<file path="src/rtl/calc_sequencer_if.sv">
// Handshake and datapath bundle between a host/calculator and calc_sequencer.
// CALC_SEQ_ZERO_FLAG_EN adds res_zero alongside res_data.
interface calc_sequencer_if;
   logic        cmd_valid;
   logic        cmd_ready;
   logic [10:0] cmd_data;

   logic [1:0]  calc_rd_addr;
   logic [1:0]  calc_we_addr;
   logic        calc_we;
   logic [3:0]  calc_immediate;
   logic [2:0]  calc_control;
   logic [3:0]  calc_rd_data;

   logic        res_valid;
   logic        res_ready;
   logic [3:0]  res_data;
`ifdef CALC_SEQ_ZERO_FLAG_EN
   logic        res_zero;

   modport master (
      output cmd_valid, cmd_data, res_ready, calc_rd_data,
      input  cmd_ready, calc_rd_addr, calc_we_addr, calc_we, calc_immediate, calc_control,
      input  res_valid, res_data, res_zero
   );

   modport slave (
      input  cmd_valid, cmd_data, res_ready, calc_rd_data,
      output cmd_ready, calc_rd_addr, calc_we_addr, calc_we, calc_immediate, calc_control,
      output res_valid, res_data, res_zero
   );
`else
   modport master (
      output cmd_valid, cmd_data, res_ready, calc_rd_data,
      input  cmd_ready, calc_rd_addr, calc_we_addr, calc_we, calc_immediate, calc_control,
      input  res_valid, res_data
   );

   modport slave (
      input  cmd_valid, cmd_data, res_ready, calc_rd_data,
      output cmd_ready, calc_rd_addr, calc_we_addr, calc_we, calc_immediate, calc_control,
      output res_valid, res_data
   );
`endif
endinterface

</file>
<file path="src/rtl/calc_sequencer.sv">
// Instruction sequencer: FIFO-buffered commands drive the calculator, then read dst back.
// Optional CALC_SEQ_ZERO_FLAG_EN adds a registered res_zero flag.
module calc_sequencer #(
   parameter int unsigned DEPTH  = 4,
   parameter int unsigned SETTLE = 2
) (
   input  logic            clk,
   input  logic            rst_n,
   calc_sequencer_if.slave bus,
   output logic            busy
);

   localparam int unsigned PtrW = $clog2(DEPTH);
   localparam int unsigned CntW = $clog2(SETTLE + 1);
   localparam logic [PtrW:0] Full = (PtrW + 1)'(DEPTH);

   typedef enum logic [2:0] {StIdle, StSetup, StWrite, StReadback, StResp} state_e;

   state_e          state_q;
   logic [10:0]     fifo_mem [DEPTH];
   logic [PtrW-1:0] wr_ptr_q;
   logic [PtrW-1:0] rd_ptr_q;
   logic [PtrW:0]   count_q;
   logic [CntW-1:0] settle_q;
   logic            push;
   logic            pop;
   logic [10:0]     head;

   logic [1:0]      rd_addr_q;
   logic [1:0]      we_addr_q;
   logic            we_q;
   logic [3:0]      imm_q;
   logic [2:0]      ctrl_q;
   logic            res_valid_q;
   logic [3:0]      res_data_q;

   // cmd_ready depends only on registered occupancy; a pop cannot free a slot the same cycle
   assign bus.cmd_ready = (count_q != Full);
   assign push          = bus.cmd_valid && bus.cmd_ready;
   assign pop           = (state_q == StIdle) && (count_q != '0);
   assign head          = fifo_mem[rd_ptr_q];
   assign busy          = (state_q != StIdle) || (count_q != '0);

   assign bus.calc_rd_addr   = rd_addr_q;
   assign bus.calc_we_addr   = we_addr_q;
   assign bus.calc_we        = we_q;
   assign bus.calc_immediate = imm_q;
   assign bus.calc_control   = ctrl_q;
   assign bus.res_valid      = res_valid_q;
   assign bus.res_data       = res_data_q;

   always_ff @(posedge clk) begin
      if (push) begin
         fifo_mem[wr_ptr_q] <= bus.cmd_data;
      end
   end

   always_ff @(posedge clk or negedge rst_n) begin
      if (!rst_n) begin
         wr_ptr_q <= '0;
         rd_ptr_q <= '0;
         count_q  <= '0;
      end else begin
         if (push) begin
            wr_ptr_q <= wr_ptr_q + 1'b1;
         end
         if (pop) begin
            rd_ptr_q <= rd_ptr_q + 1'b1;
         end
         if (push && !pop) begin
            count_q <= count_q + 1'b1;
         end else if (pop && !push) begin
            count_q <= count_q - 1'b1;
         end
      end
   end

   always_ff @(posedge clk or negedge rst_n) begin
      if (!rst_n) begin
         state_q     <= StIdle;
         settle_q    <= '0;
         rd_addr_q   <= '0;
         we_addr_q   <= '0;
         we_q        <= 1'b0;
         imm_q       <= '0;
         ctrl_q      <= '0;
         res_valid_q <= 1'b0;
         res_data_q  <= '0;
      end else begin
         unique case (state_q)
            StIdle: begin
               we_q <= 1'b0;
               if (pop) begin
                  ctrl_q    <= head[10:8];
                  rd_addr_q <= head[7:6];
                  we_addr_q <= head[5:4];
                  imm_q     <= head[3:0];
                  settle_q  <= CntW'(SETTLE);
                  state_q   <= StSetup;
               end
            end
            StSetup: begin
               if (settle_q == '0) begin
                  we_q    <= 1'b1;
                  state_q <= StWrite;
               end else begin
                  settle_q <= settle_q - 1'b1;
               end
            end
            StWrite: begin
               // operand read of src is over once the strobe has fired; switch to dst
               we_q      <= 1'b0;
               rd_addr_q <= we_addr_q;
               settle_q  <= CntW'(SETTLE);
               state_q   <= StReadback;
            end
            StReadback: begin
               if (settle_q == '0) begin
                  res_data_q  <= bus.calc_rd_data;
                  res_valid_q <= 1'b1;
                  state_q     <= StResp;
               end else begin
                  settle_q <= settle_q - 1'b1;
               end
            end
            StResp: begin
               if (bus.res_ready) begin
                  res_valid_q <= 1'b0;
                  state_q     <= StIdle;
               end
            end
            default: state_q <= StIdle;
         endcase
      end
   end

`ifdef CALC_SEQ_ZERO_FLAG_EN
   logic res_zero_q;

   assign bus.res_zero = res_zero_q;

   always_ff @(posedge clk or negedge rst_n) begin
      if (!rst_n) begin
         res_zero_q <= 1'b0;
      end else if (state_q == StReadback && settle_q == '0) begin
         res_zero_q <= (bus.calc_rd_data == 4'b0000);
      end
   end
`endif

endmodule
</file>
<file path="src/flat_wrapper.sv">
// flat-port wrapper written by rule: the top's interface ports become plain ports
module calc_sequencer_flat 
#(
   parameter int unsigned DEPTH  = 4,
   parameter int unsigned SETTLE = 2
)
  (clk, rst_n, busy, bus_cmd_valid, bus_cmd_data, bus_res_ready, bus_calc_rd_data, bus_cmd_ready, bus_calc_rd_addr, bus_calc_we_addr, bus_calc_we, bus_calc_immediate, bus_calc_control, bus_res_valid, bus_res_data);
  calc_sequencer_if bus_i ();
  input  logic clk;
  input  logic rst_n;
  output logic busy;
  input wire logic [$bits(bus_i.cmd_valid)-1:0] bus_cmd_valid;
  input wire logic [$bits(bus_i.cmd_data)-1:0] bus_cmd_data;
  input wire logic [$bits(bus_i.res_ready)-1:0] bus_res_ready;
  input wire logic [$bits(bus_i.calc_rd_data)-1:0] bus_calc_rd_data;
  output wire logic [$bits(bus_i.cmd_ready)-1:0] bus_cmd_ready;
  output wire logic [$bits(bus_i.calc_rd_addr)-1:0] bus_calc_rd_addr;
  output wire logic [$bits(bus_i.calc_we_addr)-1:0] bus_calc_we_addr;
  output wire logic [$bits(bus_i.calc_we)-1:0] bus_calc_we;
  output wire logic [$bits(bus_i.calc_immediate)-1:0] bus_calc_immediate;
  output wire logic [$bits(bus_i.calc_control)-1:0] bus_calc_control;
  output wire logic [$bits(bus_i.res_valid)-1:0] bus_res_valid;
  output wire logic [$bits(bus_i.res_data)-1:0] bus_res_data;
  assign bus_i.cmd_valid = bus_cmd_valid;
  assign bus_i.cmd_data = bus_cmd_data;
  assign bus_i.res_ready = bus_res_ready;
  assign bus_i.calc_rd_data = bus_calc_rd_data;
  assign bus_cmd_ready = bus_i.cmd_ready;
  assign bus_calc_rd_addr = bus_i.calc_rd_addr;
  assign bus_calc_we_addr = bus_i.calc_we_addr;
  assign bus_calc_we = bus_i.calc_we;
  assign bus_calc_immediate = bus_i.calc_immediate;
  assign bus_calc_control = bus_i.calc_control;
  assign bus_res_valid = bus_i.res_valid;
  assign bus_res_data = bus_i.res_data;
  calc_sequencer #(.DEPTH(DEPTH), .SETTLE(SETTLE)) u_core (.clk(clk), .rst_n(rst_n), .bus(bus_i), .busy(busy));
endmodule
</file>
<file path="config.mk">
export PLATFORM = asap7
export DESIGN_NAME = calc_sequencer_flat
export DESIGN_NICKNAME = d
export VERILOG_FILES = /design/src/rtl/calc_sequencer_if.sv /design/src/rtl/calc_sequencer.sv /design/src/flat_wrapper.sv
export SDC_FILE = /design/constraint.sdc
export NUM_CORES = 1
export LEC_CHECK = 0
export BUFFER_PORTS_ARGS = -buffer_cell BUFx2_ASAP7_75t_R
export CAP_MARGIN = 20
export CORE_MARGIN = 0.5
export CORE_UTILIZATION = 30
export CORNER = TC
export DETAILED_ROUTE_END_ITERATION = 10
export PLACE_DENSITY_LB_ADDON = 0.2
export SLEW_MARGIN = 20
export SYNTH_ARGS = -nofsm -noshare
export SYNTH_HDL_FRONTEND = slang
export SYNTH_SLANG_ARGS = --single-unit
</file>
<file path="constraint.sdc">
# times in ps, capacitances in fF
create_clock -name clk -period 320 [get_ports clk]
set_input_delay 16 -clock clk [delete_from_list [all_inputs] [get_ports clk]]
set_output_delay 16 -clock clk [all_outputs]
set_load 0.5 [all_outputs]
</file>
Word level (Yosys, flattened, before mapping)
Memories as Yosys holds them, arrays and structs flattened.
Cells that the tools add are included.
Widths: inputs -> output; s select.

operators by class
  add/subtract/negate cells = 5
  $mul = 0
  div/mod/pow operators = 0
  order comparisons = 0
  equality and inequality tests = 10
  shift-type cells = 0
  multiplexer cells = 18
  bitwise logic cells = 0
  reduce and logical (&&, ||, !) cells = 25

operators by type and width
  cell                 count
  $mux 3               6
  $pmux 3 s5           1
  $reduce_bool 3->1    3
  $reduce_and 2->1     4
  $reduce_bool 2->1    4
  $eq 3x2->1 const B   2
  $mux 2               3
  $ne 2x1->1 const B   3
  $pmux 2 s3           1
  $reduce_and 3->1     2
  $add 2x1->2 const B  2
  $logic_and 1x1->1    4
  $mux 1               4
  $ne 2x2->1 const B   2
  $pmux 1 s2           2
  $pmux 2 s2           1
  $reduce_and 4->1     1
  $reduce_or 2->1      2
  $add 3x1->3 const B  1
  $eq 3x1->1 const B   1
  $eq 3x3->1 const B   1
  $logic_not 3->1      1
  $ne 3x3->1 const B   1
  $sub 3x1->3 const B  1
  4 further kinds      5

word-level totals
  flip-flop bits (word level) = 29
  latch bits = 0
  memory bits (writable) = 44
  memory bits (read-only) = 0
  logic and storage cells = 71
  memories = 1

memories
  memory           words  bits a word  rd ports  clocked after Yosys merged registers in  write ports  line                  text
  u_core.fifo_mem  4      11           1         0                                        1            calc_sequencer.sv:20  logic [10:0] fifo_mem [DEPTH];

Depth between registers and ports, before layout
  depth after elaboration = 6
  depth in mapped cells = 8
  depth with buffers taken out = 7

Worst setup path after synthesis
Ideal clock, no wire load.

  path type = register -> register
  start point = reg u_core.count_q[1]
  end point = reg u_core.count_q[2]
  setup time = 27.9 ps
  data arrival time = 269.1 ps
  data required time = 292.1 ps
  slack = 22.9 ps
  stages on the path, launching flop included = 8
  clock period less this slack = 297.1 ps
  path through = DFFASRHQNx1 AND3x1 OR3x1 AND2x2 FAx1 NOR2x1 AO22x2 XNOR2x1

between the ends
  word-level cells in the longest chain between the ends = 5
  elaborated cells on any way between the ends = 13
  classes of those cells = 2 x add/sub; 1 x eq/ne; 2 x mux; 8 x reduce/logical

ends and longest elaborated chain
  what                                                                 line                  text
  from (decl)                                                          calc_sequencer.sv:23  logic [PtrW:0] count_q;
  from (signal assigned)                                               calc_sequencer.sv:71  count_q <= count_q + 1'b1;
  from (signal assigned)                                               calc_sequencer.sv:73  count_q <= count_q - 1'b1;
  parallel branches: the longest is 5 deep, another holds $sub 3x1->3  -

Parallel ways; which one is timed is not known. The select of a mux whose other input is x is not followed.
A chain may end at the register's enable or synchronous reset.

Final worst setup path
Ends and elaborated chain as after synthesis.

==> impl_results.md <==
- Vias per cell: 5.93
- Final core occ: 36.3%
- Post-synthesis compound-gate area fraction: 18.4%
- Post-Route WL: 907 um
- Maximum clock frequency: 3370 MHz
- Outcome: complete, no violations
- GRT Total Usage: 6.17%
- Setup TNS Final: 0 ps
- Post-Layout Cell Count: 556
- Boundary Pins: 38
- Reg2reg setup slack: 24 ps
- R2r startpoint: u_core.count_q[1]$_DFFE_PN0P_
- Hpwl dp: 615 um
- Worst EP required: 363 ps
- Simple-gate share of the synthesized area: 21.5%
- Initial Utilization: 30.3%
- DIE WIDTH: 13.8 um
- Final Skew: 3.77 ps
- Post-synthesis xor/xnor area fraction: 2.64%
- DRT iter0 DRCs: 80
- Final worst path period need: 296 ps
- CP startpoint: u_core.count_q[1]$_DFFE_PN0P_
- Number of core rows: 47
- Total CTS buffers: 9
- PD cells: 25100 nW/um2
- Leak: 41.9 nW
- Worst vdd ir: 4.15 mV
- FF-to-FF path depth: 7
- Placed Cells: 506
- Fill cells: 827
- Post-Synthesis Cells: 357
- #FFs+latches synth: 73
- Predominant post-synthesis flop cell: DFFHQNx1
- Tcrit/Tclk final: 92.6%
- Clock Tree Buf Depth: 2
- Crit Path Category: flip-flop to flip-flop
- Final hold vios: 0
- Avg WL per Cell: 1.63 um
- Worst-path clk slew: 22 ps
- CTS tree: built
- Min-delay worst type: primary input to async pin
- Post-route ant nets: 0
- Largest net degree at the start of global routing: 32
- Global-route wire length before repair: 1.48 mm
- Netlist cell types: 29
- CTS root buffer: BUFx4
- Vert. Die Dim: 13.8 um
- GP Congestion: 0.528
- Vias in the first global route: 3032
- Placed Area: 54.7 um2
- Final Instance Area: 58.7 um2
- Avg Cell Area, Syn: 0.137 um2
- Total gr overflow: 0
- Element type at the critical path start: flip-flop
- Synth warn: 1
- Syn-to-layout area delta: 19.6%
- Mapped Area: 49.1 um2
- Port buffer count: 37
- Asr flop ratio synth: 39.7%
- Core Area: 162 um2
- DIE AREA: 190 um2
- TritonRoute pass-1 iters: 4
- RSZ-0062 raised after global routing: no
- Ant diodes: 0
- Post-CTS Setup Inserts: 0
- Largest fanout on the critical path: 4
- Pins Over Slew Limit: 0
- Skew-Pair Late Insertion Delay: 63 ps
- Critical R2R Capture: u_core.count_q[2]$_DFFE_PN0P_
- Worst setup EP type: flip-flop
- Routed vias: 3299
- CTS Sinks: 73
- Slew HR: 55.9%
- H-tree level count: 3
- Count of nets after finishing: 477
- Largest family of logic cells by synthesized area: simple AND/OR/NAND/NOR gates
- # setup viols final: 0
- Slew @ Worst Pin: 141 ps
- DRC: 0
- Adder-Cell Fraction of Synth Area: 0.416%
- Layout cell share with drive strength beyond 1: 35.9%
- Seq/Total Area, Yosys: 48.6%
- Max Cap Viol: 0
- Crit path DAT: 339 ps
- Critical Path Sink: u_core.count_q[2]$_DFFE_PN0P_
area by class of cell:
cell class / count / area (um2) / area share (%)
Clock buffer: 14 / 1.37 / 2.34
Clock inverter: 2 / 0.146 / 0.249
Inverter: 49 / 2.14 / 3.65
Multi-Input combinational cell: 214 / 21.1 / 35.9
Sequential cell: 73 / 23.8 / 40.6
Tap cell: 94 / 2.74 / 4.67
Tie cell: 29 / 1.27 / 2.16
Timing Repair Buffer: 81 / 6.11 / 10.4
stage by stage:
step / hold WS [ps] / power (W) / setup slack (ps)
after floorplan: -5.16 / 0.00122 / 22.9
after CTS: 2.03 / 0.00149 / 24.4
after detailed placement: 43.0 / 0.00132 / 24.3
after global placement: 42.7 / 0.00131 / 28.5
final: 1.28 / 0.00147 / 23.6
after global routing: 0.987 / 0.00154 / 14.5
where the power goes:
part,switching (W),internal (W)
registers,0.0000977,0.000507
clock network,0.0000920,0.0000734
logic,0.000319,0.000385
total,0.000509,0.000965
what timing repair did:
action / CTS / global route
hold buffers: 34 / 0
gates resized for setup: 0 / 0
hold endpoints to repair: 79 / 0
critical path, stage by stage, from the launching register on:
cell         delay [ps]
DFFASRHQNx1          87
AND3x1               36
OR3x1                34
AND2x2               25
FAx1                 30
NOR2x1               20
AO22x2               31
XNOR2x1              12
worst min-delay path by stage:
stage,startpoint,endpoint,slack (ps),cells after the start
floorplan,rst_n,u_core.bus.calc_control[0]$_DFFE_PN0P_,-5,0
detailed placement,rst_n,u_core.bus.res_data[0]$_DFFE_PN0P_,43,1
CTS,bus_cmd_data[7],u_core.fifo_mem[3][7]$_DFFE_PP_,2,4
finish,rst_n,u_core.bus.res_data[0]$_DFFE_PN0P_,1,3
global route,bus_cmd_data[7],u_core.fifo_mem[3][7]$_DFFE_PP_,1,4
global placement,rst_n,u_core.bus.res_data[0]$_DFFE_PN0P_,43,1
cell families (layout without fill, tap and decap cells):
group | after synthesis | in the layout
AO/OA/AOI/OAI | 90 | 90
XOR/XNOR | 8 | 8
adder cells (fa/ha/maj) | 1 | 1
buffers and inverters | 69 | 146
flip-flops | 73 | 73
other | 1 | 29
AND/OR/NAND/NOR | 115 | 115
sequential cells by signal, summed over array words and instances (netlist names):
signal	cells
u_core.rd_ptr_q	2
u_core.bus.res_data	4
u_core.fifo_mem	44
u_core.bus.calc_we_addr	2
u_core.bus.calc_immediate	4
u_core.bus.calc_rd_addr	2
u_core.state_q	3
u_core.count_q	3
u_core.bus.res_valid	1
u_core.settle_q	2
u_core.bus.calc_we	1
u_core.wr_ptr_q	2
u_core.bus.calc_control	3
synthesized netlist by cell type, drive strengths merged (8+ instances only):
library cell / instances / share of area, %
INV: 49 / 4.4
OA21: 21 / 4.4
DFFASRHQN: 29 / 22
NOR2: 33 / 5.9
DFFHQN: 44 / 26
OR3: 18 / 3.2
AO21: 43 / 7.8
XNOR2: 8 / 2.6
BUF: 20 / 4.0
OA211: 22 / 5.2
AND3: 10 / 2.3
AND2: 9 / 1.6
NAND2: 37 / 6.8
routing by layer:
metal | GRT usage [%] | routed length (um)
M5 | 1.34 | 15
M4 | 2.61 | 55
M7 | 0 | 0
M2 | 14.6 | 405
M3 | 11.6 | 430
M6 | 0 | 0
placed cells by master, fill, tap and decap left out, drive strengths merged, types with 5 or more instances in the layout:
| cell | n |
|---|---|
| NOR2 | 33 |
| XNOR2 | 8 |
| AND3 | 10 |
| OA21 | 21 |
| NAND2 | 37 |
| AO21 | 43 |
| AND2 | 9 |
| TIEHI | 29 |
| DFFASRHQN | 29 |
| INV | 51 |
| OR3 | 18 |
| AND4 | 5 |
| DFFHQN | 44 |
| OA211 | 22 |
| BUF | 95 |
Power figures use the tool's default switching activity.
